<file path="src/rtl/saph_fpu_pkg.sv">
// Shared types and constants for the FPU scheduler: opcodes, exception flag layout, owner tags.
package saph_fpu_pkg;

  localparam int unsigned FLAG_W  = 5;
  localparam int unsigned FLAG_NV = 4;
  localparam int unsigned FLAG_DZ = 3;
  localparam int unsigned FLAG_OF = 2;
  localparam int unsigned FLAG_UF = 1;
  localparam int unsigned FLAG_NX = 0;

  // Wide enough for an owner index of up to 16 requesters
  localparam int unsigned OWNER_W = 4;

  typedef enum logic [2:0] {
    OP_ADD  = 3'd0,
    OP_SUB  = 3'd1,
    OP_MUL  = 3'd2,
    OP_DIV  = 3'd3,
    OP_MIN  = 3'd4,
    OP_MAX  = 3'd5,
    OP_SQRT = 3'd6,
    OP_CMP  = 3'd7
  } fpu_op_e;

  typedef enum logic {
    ST_IDLE = 1'b0,
    ST_BUSY = 1'b1
  } sched_state_e;

  typedef struct packed {
    logic               valid;
    logic [OWNER_W-1:0] owner;
  } fpu_tag_t;

endpackage

</file>
<file path="src/rtl/saph_rr_arbiter.sv">
// Combinational round-robin arbiter: first request at or after ptr_i, wrapping, via a
// double-width masked lowest-set-bit search.
module saph_rr_arbiter #(
  parameter  int unsigned N  = 4,
  localparam int unsigned IW = $clog2(N)
) (
  input  logic [N-1:0]  req_i,
  input  logic          enable_i,
  input  logic [IW-1:0] ptr_i,
  output logic [N-1:0]  gnt_o,
  output logic [IW-1:0] gnt_idx_o
);
  localparam int unsigned W2 = 2 * N;

  logic [W2-1:0] req_dbl;
  logic [W2-1:0] keep;
  logic [W2-1:0] masked;
  logic [W2-1:0] first;

  // Lower copy keeps only indices >= ptr; upper copy supplies the wrapped-around ones
  assign req_dbl = {req_i, req_i};
  assign keep    = {{N{1'b1}}, ~((N'(1) << ptr_i) - N'(1))};
  assign masked  = req_dbl & keep;
  assign first   = masked & ~(masked - W2'(1));

  assign gnt_o = enable_i ? (first[N-1:0] | first[W2-1:N]) : '0;

  always_comb begin
    gnt_idx_o = '0;
    for (int unsigned i = 0; i < N; i++) begin
      if (gnt_o[i]) gnt_idx_o = IW'(i);
    end
  end

endmodule

</file>
<file path="src/rtl/saph_fpu_sched.sv">
// Round-robin scheduler sharing one fixed-latency FPU unit between N_REQ requesters.
// Each issued op carries an owner tag down a LAT-deep pipe so its result returns to the issuer.
module saph_fpu_sched
  import saph_fpu_pkg::*;
#(
  parameter int unsigned N_REQ     = 4,
  parameter int unsigned LAT       = 2,
  parameter bit          PIPELINED = 1'b1,
  parameter int unsigned OP_W      = 3,
  parameter int unsigned DW        = 32
) (
  input  logic                  clk,
  input  logic                  rst,
  input  logic [N_REQ-1:0]      req_valid,
  output logic [N_REQ-1:0]      req_ready,
  input  logic [N_REQ*OP_W-1:0] req_op,
  input  logic [N_REQ*DW-1:0]   req_a,
  input  logic [N_REQ*DW-1:0]   req_b,
  output logic [N_REQ-1:0]      rsp_valid,
  output logic [DW-1:0]         rsp_data,
  output logic [FLAG_W-1:0]     rsp_flags,
  output logic                  fpu_valid,
  output logic [OP_W-1:0]       fpu_op,
  output logic [DW-1:0]         fpu_a,
  output logic [DW-1:0]         fpu_b,
  input  logic                  fpu_res_valid,
  input  logic [DW-1:0]         fpu_res,
  input  logic [FLAG_W-1:0]     fpu_res_flags,
  output logic                  err
);
  localparam int unsigned IDX_W = $clog2(N_REQ);

  sched_state_e      state_q, state_d;
  logic [IDX_W-1:0]  ptr_q, ptr_d;
  fpu_tag_t          tag_q [LAT];
  fpu_tag_t          tag_d [LAT];
  fpu_tag_t          tail;
  logic [N_REQ-1:0]  rsp_valid_q, rsp_valid_d;
  logic [DW-1:0]     rsp_data_q, rsp_data_d;
  logic [FLAG_W-1:0] rsp_flags_q, rsp_flags_d;
  logic              err_q, err_d;

  logic              issue_en;
  logic              hs;
  logic [N_REQ-1:0]  gnt;
  logic [IDX_W-1:0]  gnt_idx;

  // A non-pipelined unit only takes a new op once the previous result is back
  assign issue_en = PIPELINED || (state_q == ST_IDLE);

  saph_rr_arbiter #(.N(N_REQ)) u_arb (
    .req_i     (req_valid),
    .enable_i  (issue_en),
    .ptr_i     (ptr_q),
    .gnt_o     (gnt),
    .gnt_idx_o (gnt_idx)
  );

  assign hs        = |gnt;
  assign req_ready = gnt;
  assign fpu_valid = hs;
  assign tail      = tag_q[LAT-1];

  always_comb begin
    fpu_op = '0;
    fpu_a  = '0;
    fpu_b  = '0;
    for (int unsigned i = 0; i < N_REQ; i++) begin
      if (gnt[i]) begin
        fpu_op = req_op[i*OP_W +: OP_W];
        fpu_a  = req_a[i*DW +: DW];
        fpu_b  = req_b[i*DW +: DW];
      end
    end
  end

  always_comb begin
    state_d = state_q;
    case (state_q)
      ST_IDLE: if (hs && !PIPELINED) state_d = ST_BUSY;
      ST_BUSY: if (fpu_res_valid)    state_d = ST_IDLE;
      default: state_d = ST_IDLE;
    endcase
  end

  always_comb begin
    ptr_d = ptr_q;
    if (hs) ptr_d = (gnt_idx == IDX_W'(N_REQ - 1)) ? '0 : gnt_idx + IDX_W'(1);
  end

  always_comb begin
    tag_d[0].valid = hs;
    tag_d[0].owner = OWNER_W'(gnt_idx);
    for (int unsigned i = 1; i < LAT; i++) begin
      tag_d[i] = tag_q[i-1];
    end
  end

  // Tail tag and unit strobe must agree; any disagreement drops the tag and flags an error
  always_comb begin
    rsp_valid_d = '0;
    rsp_data_d  = rsp_data_q;
    rsp_flags_d = rsp_flags_q;
    err_d       = err_q;
    if (tail.valid && fpu_res_valid) begin
      rsp_valid_d = N_REQ'(1) << tail.owner;
      rsp_data_d  = fpu_res;
      rsp_flags_d = fpu_res_flags;
    end else if (tail.valid != fpu_res_valid) begin
      err_d = 1'b1;
    end
  end

  always_ff @(posedge clk) begin
    if (rst) begin
      state_q     <= ST_IDLE;
      ptr_q       <= '0;
      rsp_valid_q <= '0;
      rsp_data_q  <= '0;
      rsp_flags_q <= '0;
      err_q       <= 1'b0;
      for (int unsigned i = 0; i < LAT; i++) begin
        tag_q[i] <= '0;
      end
    end else begin
      state_q     <= state_d;
      ptr_q       <= ptr_d;
      rsp_valid_q <= rsp_valid_d;
      rsp_data_q  <= rsp_data_d;
      rsp_flags_q <= rsp_flags_d;
      err_q       <= err_d;
      for (int unsigned i = 0; i < LAT; i++) begin
        tag_q[i] <= tag_d[i];
      end
    end
  end

  assign rsp_valid = rsp_valid_q;
  assign rsp_data  = rsp_data_q;
  assign rsp_flags = rsp_flags_q;
  assign err       = err_q;

endmodule
</file>
<file path="config.mk">
export PLATFORM = ihp-sg13g2
export DESIGN_NAME = saph_fpu_sched
export DESIGN_NICKNAME = d
export VERILOG_FILES = /design/src/rtl/saph_fpu_pkg.sv /design/src/rtl/saph_rr_arbiter.sv /design/src/rtl/saph_fpu_sched.sv
export SDC_FILE = /design/constraint.sdc
export NUM_CORES = 1
export LEC_CHECK = 0
export BUFFER_PORTS_ARGS = -buffer_cell sg13g2_buf_2
export CORE_MARGIN = 35
export CORE_UTILIZATION = 38
export DETAILED_ROUTE_END_ITERATION = 8
export HOLD_SLACK_MARGIN = 0.08
export PLACE_DENSITY = 0.8
export RECOVER_POWER = 25
export SLEW_MARGIN = 5
export SYNTH_ARGS = -nofsm -noshare
export SYNTH_HDL_FRONTEND = slang
export SYNTH_HIERARCHICAL = 1
export SYNTH_SLANG_ARGS = --single-unit
</file>
<file path="constraint.sdc">
create_clock -name clk -period 1.4 [get_ports clk]
set_input_delay 0.28 -clock clk [delete_from_list [all_inputs] [get_ports clk]]
set_output_delay 0.28 -clock clk [all_outputs]
set_load 0.1 [all_outputs]
</file>
==> results of run 1 <==
-- worst max-delay path, delay by kind of cell, from the launching register on --
kind	cells	cell delay, ns
compound gates	4	0.59
simple gates	2	0.24
flops	1	0.21
buf+inv	5	0.51
-- cell usage in the layout, fill, tap and decap left out, types with 48 or more instances in the layout --
master	instances
buf_8	58
nand2_1	142
nand2b_1	134
buf_16	86
dfrbpq_1	48
o21ai_1	69
buf_2	395
buf_1	86
a221oi_1	67
tiehi	54
-- registers in the layout, summed over array words and instances (netlist names) --
name       flops
ptr_q          2
err            1
rsp_flags      5
tag_q          6
rsp_valid      4
rsp_data      32
-- power by group --
part           total, mW  switching, mW  internal [mW]
clock              0.834          0.348          0.486
combinational       4.67           2.44           2.23
sequential          2.02         0.0199           2.00
-- what timing repair did --
item,4_1_cts,5_1_grt
setup buffers,41,24
setup endpoints to repair,74,77
hold endpoints to repair,0,0
pin swaps,35,52
resized for setup,68,53
gates cloned,0,0
-- per-stage QoR --
step                power [mW]   util
floorplan                 3.99      -
global placement          6.24  0.786
detailed placement        6.30  0.786
CTS                       7.33  0.843
global route              7.69  0.859
finish                    7.53  0.859
-- kinds of logic after synthesis --
logic type      share of synthesized area
flops                               0.312
other cells                      0.000924
simple gates                        0.326
compound gates                      0.259
buf+inv                            0.0981
xor+xnor                          0.00185
mux                               0.00254
-- metal layers --
layer   vias to the layer above  GRT usage  wire length, um
Metal4                       92    0.00964             6000
Metal2                     3711      0.316            23700
Metal3                      811      0.223            23200
Metal1                     3383          -                -
Metal5                        -    0.00161              953
-- final cells by class --
type                       count  area share
sequential                    50       0.142
multi-input combinational    495       0.272
timing repair buffer         627       0.546
tie                           54      0.0227
clock inverter                 6     0.00189
clock buffer                   9      0.0123
inverter                       6     0.00231
-- worst paths after layout --
path,from,to,slack (ns),depth (start not counted)
worst max-delay path,ptr_q[1],fpu_b[11],-0.59,11
worst min-delay path,tag_q[0][4],tag_q[0][9],0.26,1
worst min register to register,tag_q[0][4],tag_q[0][9],0.26,1
worst max register to register,ptr_q[0],ptr_q[0],-0.14,12
==> flow_metrics.py, run 1 <==
metrics = {
    "synth": {
        "yosysSeqAreaShare": 0.312,
        "syn_area_sq_um": 7860,
        "synth.most_common_cell": "nand2_1",
        "ys_types": 27,
        "synth_area_leaders": "dfrbpq_1, nand2b_1, nand2_1",
        "syn_avg_cell_area_sq_um": 12.8,
        "yosys_most_used_dff": "dfrbpq_1",
        "synthCells": 613,
        "synth-seq-cells": 50,
        "yosysWarnings": 4,
        "yosysTopAreaCell": "dfrbpq_1",
        "yosysTopAreaCellShare": 0.312,
        "yosys-top-cells-count": "nand2_1, nand2b_1, o21ai_1, a221oi_1, dfrbpq_1",
    },
    "setup_path": {
        "slowest_stage": "o21ai_1",
        "crit_type": "reg2out",
        "cp_cell_sequence": "inv_2, o21ai_1, a21oi_2, nor2_2, nor2b_2, buf_8, buf_8, buf_16, a221oi_1, o21ai_1, buf_16",
        "cp_max_fo": 8,
        "cpPeakStageDelay_ns": 0.27,
        "cp.arrival_ns": 1.71,
        "end_kind": "output port",
        "worstSetupStartpointType": "flop",
        "critPathRequiredTime_ns": 1.12,
    },
    "floorplan": {
        "start_util": 0.391,
        "n_tap_cell": 0,
        "die_h_um": 214,
        "design.core.area_sq_um": 20100,
        "boundaryPins": 426,
        "row_count": 37,
        "dieArea_sq_um": 45700,
        "fp.dieW_um": 214,
    },
    "layout": {
        "insertedDiodeCount": 0,
        "final-seq-area_sq_um": 2450,
        "nFillCells": 572,
        "syn_to_final_growth_pct": 120,
        "multi_input_area_sq_um": 4700,
        "layout-drive-gt1-share": 0.459,
        "finalInstanceArea_sq_um": 17200,
        "instances_no_fill": 1247,
        "nets": 1555,
    },
    "route": {
        "drcViolationCount": 0,
        "viasPerCell": 6.41,
        "initialDrtViolationCount": 952,
        "drt_first_pass_iters": 5,
        "routedWlPerCell_um": 43.1,
        "num_vias": 7997,
        "drt-total-wl_um": 53800,
        "ant_nets": 0,
    },
    "pwr": {
        "p_leak_nw": 453,
        "peakVddDrop_mv": 11.3,
        "p_per_area_nw_per_um2": 437,
    },
    "clock_tree": {
        "htree_levels": 3,
        "numCtsBuffers": 9,
        "cts-root-buf": "buf_8",
        "path_clk_slew_ns": 0.03,
        "clock_sinks": 50,
        "cts_max_path_buffers": 2,
        "clk_latency_ns": 0.17,
        "cts_hold_buffers": 0,
        "cts_tree": "done",
    },
    "global_routing": {
        "grt_pass1_vias": 7131,
        "grt_antenna_before_repair": 0,
        "grt_usage": 0.135,
        "grt_max_degree": 9,
        "grt.overflow.total": 0,
        "grt_pass1_wl_um": 64800,
    },
    "sta": {
        "finalCritPeriodShare": 1.42,
        "drv_fanout": 0,
        "hold_viol": 0,
        "setup_ws_ns": -0.594,
        "finalSetupViolations": 74,
        "slew_headroom": 0.822,
        "period_minus_slack_ns": 1.99,
        "drv_slew": 0,
        "grt_setup_unrepaired": "true",
        "worst_pin_slew_ns": 0.448,
        "clock_skew_ns": 0.00246,
        "fin_tns_setup_ns": -33.76,
        "fmax_mhz": 502,
        "hold_slack_ns": 0.262,
    },
    "placement": {
        "place_ws_ns": -0.550,
        "dp.final_hpwl_um": 41500,
        "dp.cells": 1200,
        "dpl_cell_area_sq_um": 15800,
        "port_buffers": 425,
        "gp_congestion": 0.727,
    },
    "run_status": {
        "violations": "setup timing",
        "status": "complete, but fails checks",
    },
    "run": {
        "maxCapViolations": 0,
    },
    "worst_hold_path": {
        "hold_class": "reg2reg",
    },
}
Power figures use the tool's default switching activity.
==> run 2, diff against run 1 <==
--- a/config.mk
+++ b/config.mk
@@ -8,10 +8,12 @@
 export BUFFER_PORTS_ARGS = -buffer_cell sg13g2_buf_2
 export CORE_MARGIN = 35
 export CORE_UTILIZATION = 38
+export CTS_CLUSTER_SIZE = 8
 export DETAILED_ROUTE_END_ITERATION = 8
 export HOLD_SLACK_MARGIN = 0.08
 export PLACE_DENSITY = 0.8
 export RECOVER_POWER = 25
+export REMOVE_ABC_BUFFERS = 1
 export SLEW_MARGIN = 5
 export SYNTH_ARGS = -nofsm -noshare
 export SYNTH_HDL_FRONTEND = slang
==> run 2 against run 1 <==
  * The flow still finishes with violations (setup timing)
  * Fmax is 3.0% lower
  * Hold slack barely moved
  * Via count rose by 3.9%
  * Clock skew down 0.00059 ns
==> flow_metrics.py, run 2 (synthesis gave the netlist of run 1 again) <==
metrics = {
    "route": {
        "drt-total-wl_um": 58300,
        "metal3RoutedLength_um": 25400,
        "drt_first_pass_iters": 5,
        "viasPerCell": 6.68,
        "num_vias": 8311,
        "metal2Wirelength_um": 24200,
        "ant_nets": 0,
        "highest_layer": "Metal5",
        "routedWlPerCell_um": 46.8,
        "drcViolationCount": 0,
        "initialDrtViolationCount": 1159,
        "dr_wl_metal4_um": 7070,
    },
    "setup_path": {
        "reg2reg_from": "ptr_q[1]",
        "cp_max_fo": 8,
        "crit_type": "reg2out",
        "critPathRequiredTime_ns": 1.12,
        "worstSetupStartpointType": "flop",
        "worstSetupStartpoint": "ptr_q[1]",
        "end_kind": "output port",
        "cp.arrival_ns": 1.77,
    },
    "sta": {
        "finalCritPeriodShare": 1.47,
        "slew_headroom": 0.821,
        "grt_setup_unrepaired": "true",
        "drv_slew": 0,
        "worst_pin_slew_ns": 0.449,
        "drv_fanout": 0,
        "clock_skew_ns": 0.00187,
        "setup_ws_ns": -0.655,
        "finalSetupViolations": 74,
        "hold_viol": 0,
        "fin_tns_setup_ns": -38.83,
        "period_minus_slack_ns": 2.05,
        "fmax_mhz": 487,
    },
    "layout": {
        "largest_reg_flops": 32,
        "final_cell_mix": "buf_2, nand2_1, nand2b_1",
        "layout_commonest_cell": "buf_2",
        "layout-drive-gt1-share": 0.465,
        "nets": 1553,
        "finalInstanceArea_sq_um": 17700,
        "insertedDiodeCount": 0,
        "syn_to_final_growth_pct": 125,
    },
    "floorplan": {
        "boundaryPins": 426,
        "dieArea_sq_um": 45700,
        "n_tap_cell": 0,
        "start_util": 0.391,
        "fp.dieW_um": 214,
        "row_count": 37,
        "design.core.area_sq_um": 20100,
        "die_h_um": 214,
    },
    "global_routing": {
        "grt_pass1_vias": 7403,
        "grt_pass1_wl_um": 69600,
        "grt.overflow.total": 0,
        "grt_usage": 0.147,
        "grt_antenna_before_repair": 0,
        "grt_max_degree": 9,
    },
    "placement": {
        "port_buffers": 425,
        "dpl_cell_area_sq_um": 15900,
        "dp.final_hpwl_um": 43100,
        "gp_congestion": 0.755,
    },
    "clock_tree": {
        "cts_tree": "done",
        "htree_levels": 3,
        "cts_hold_buffers": 0,
        "cts_max_path_buffers": 2,
        "clk_latency_ns": 0.18,
        "cts-root-buf": "buf_8",
        "path_clk_slew_ns": 0.03,
        "numCtsBuffers": 9,
        "clock_sinks": 50,
    },
    "worst_hold_path": {
        "hold_class": "reg2reg",
        "min_from": "tag_q[0][4]",
    },
    "run": {
        "maxCapViolations": 0,
    },
    "run_status": {
        "violations": "setup timing",
        "status": "complete, but fails checks",
    },
    "pwr": {
        "p_per_area_nw_per_um2": 432,
        "p_leak_nw": 445,
        "peakVddDrop_mv": 5.64,
    },
}
run 2: cell types whose count changed in the layout (fill, tap and decap cells not counted), sizes merged:
cell	previous run	this run
buf	636	634
run 2: path summary, 6_finish.rpt:
check                 to  slack [ns]  cells past startpoint
max            fpu_b[11]       -0.65                     12
min          tag_q[0][9]        0.26                      1
max reg2reg     ptr_q[1]       -0.22                     14
min reg2reg  tag_q[0][9]        0.26                      1
run 2: repair_timing:
action / in CTS / in global routing
gates resized for setup: 80 / 69
gates cloned: 0 / 0
pin swaps: 83 / 57
setup buffers: 15 / 17
endpoints found under the setup margin: 74 / 74
run 2: critical path, cell delays in order (launching register included):
cell	delay (ns)
dfrbpq_2	0.21
buf_8	0.09
o21ai_1	0.08
nand3_1	0.15
a21oi_2	0.12
buf_2	0.11
buf_8	0.09
buf_16	0.08
buf_16	0.07
buf_1	0.09
a221oi_1	0.12
o21ai_1	0.23
buf_16	0.15
run 2: cell type report:
class                   count  area (sq um)
clock buffers               9           212
clock inverters             6          32.7
fillers                   534          2420
inverters                   6          39.9
multi-input cells         495          4720
flip-flops and latches     50          2450
tie cells                  54           392
repair buffers            625          9810
run 2: through the flow:
step                 util  instances  power (mW)  hold slack (ns)  setup WS [ns]
CTS                 0.841       1230        7.28            0.256         -0.472
finish              0.879       1245        7.62            0.262         -0.655
floorplan               -        605        4.05            0.243          -3.56
global placement    0.790       1200        6.25            0.247         -0.538
detailed placement  0.792       1204        6.31            0.256         -0.832
global route        0.879       1245        7.77            0.262         -0.743
run 2: layer usage:
metal / up-vias / GRT usage
Metal1: 3381 / -
Metal2: 3865 / 0.326
Metal3: 964 / 0.232
Metal4: 101 / 0.0222
Metal5: - / 0.0175
run 2: power breakdown:
| part | total [mW] | internal [mW] | switching [mW] |
|---|---|---|---|
| registers | 2.03 | 2.00 | 0.0207 |
| logic | 4.77 | 2.30 | 2.47 |
| clock network | 0.827 | 0.485 | 0.341 |
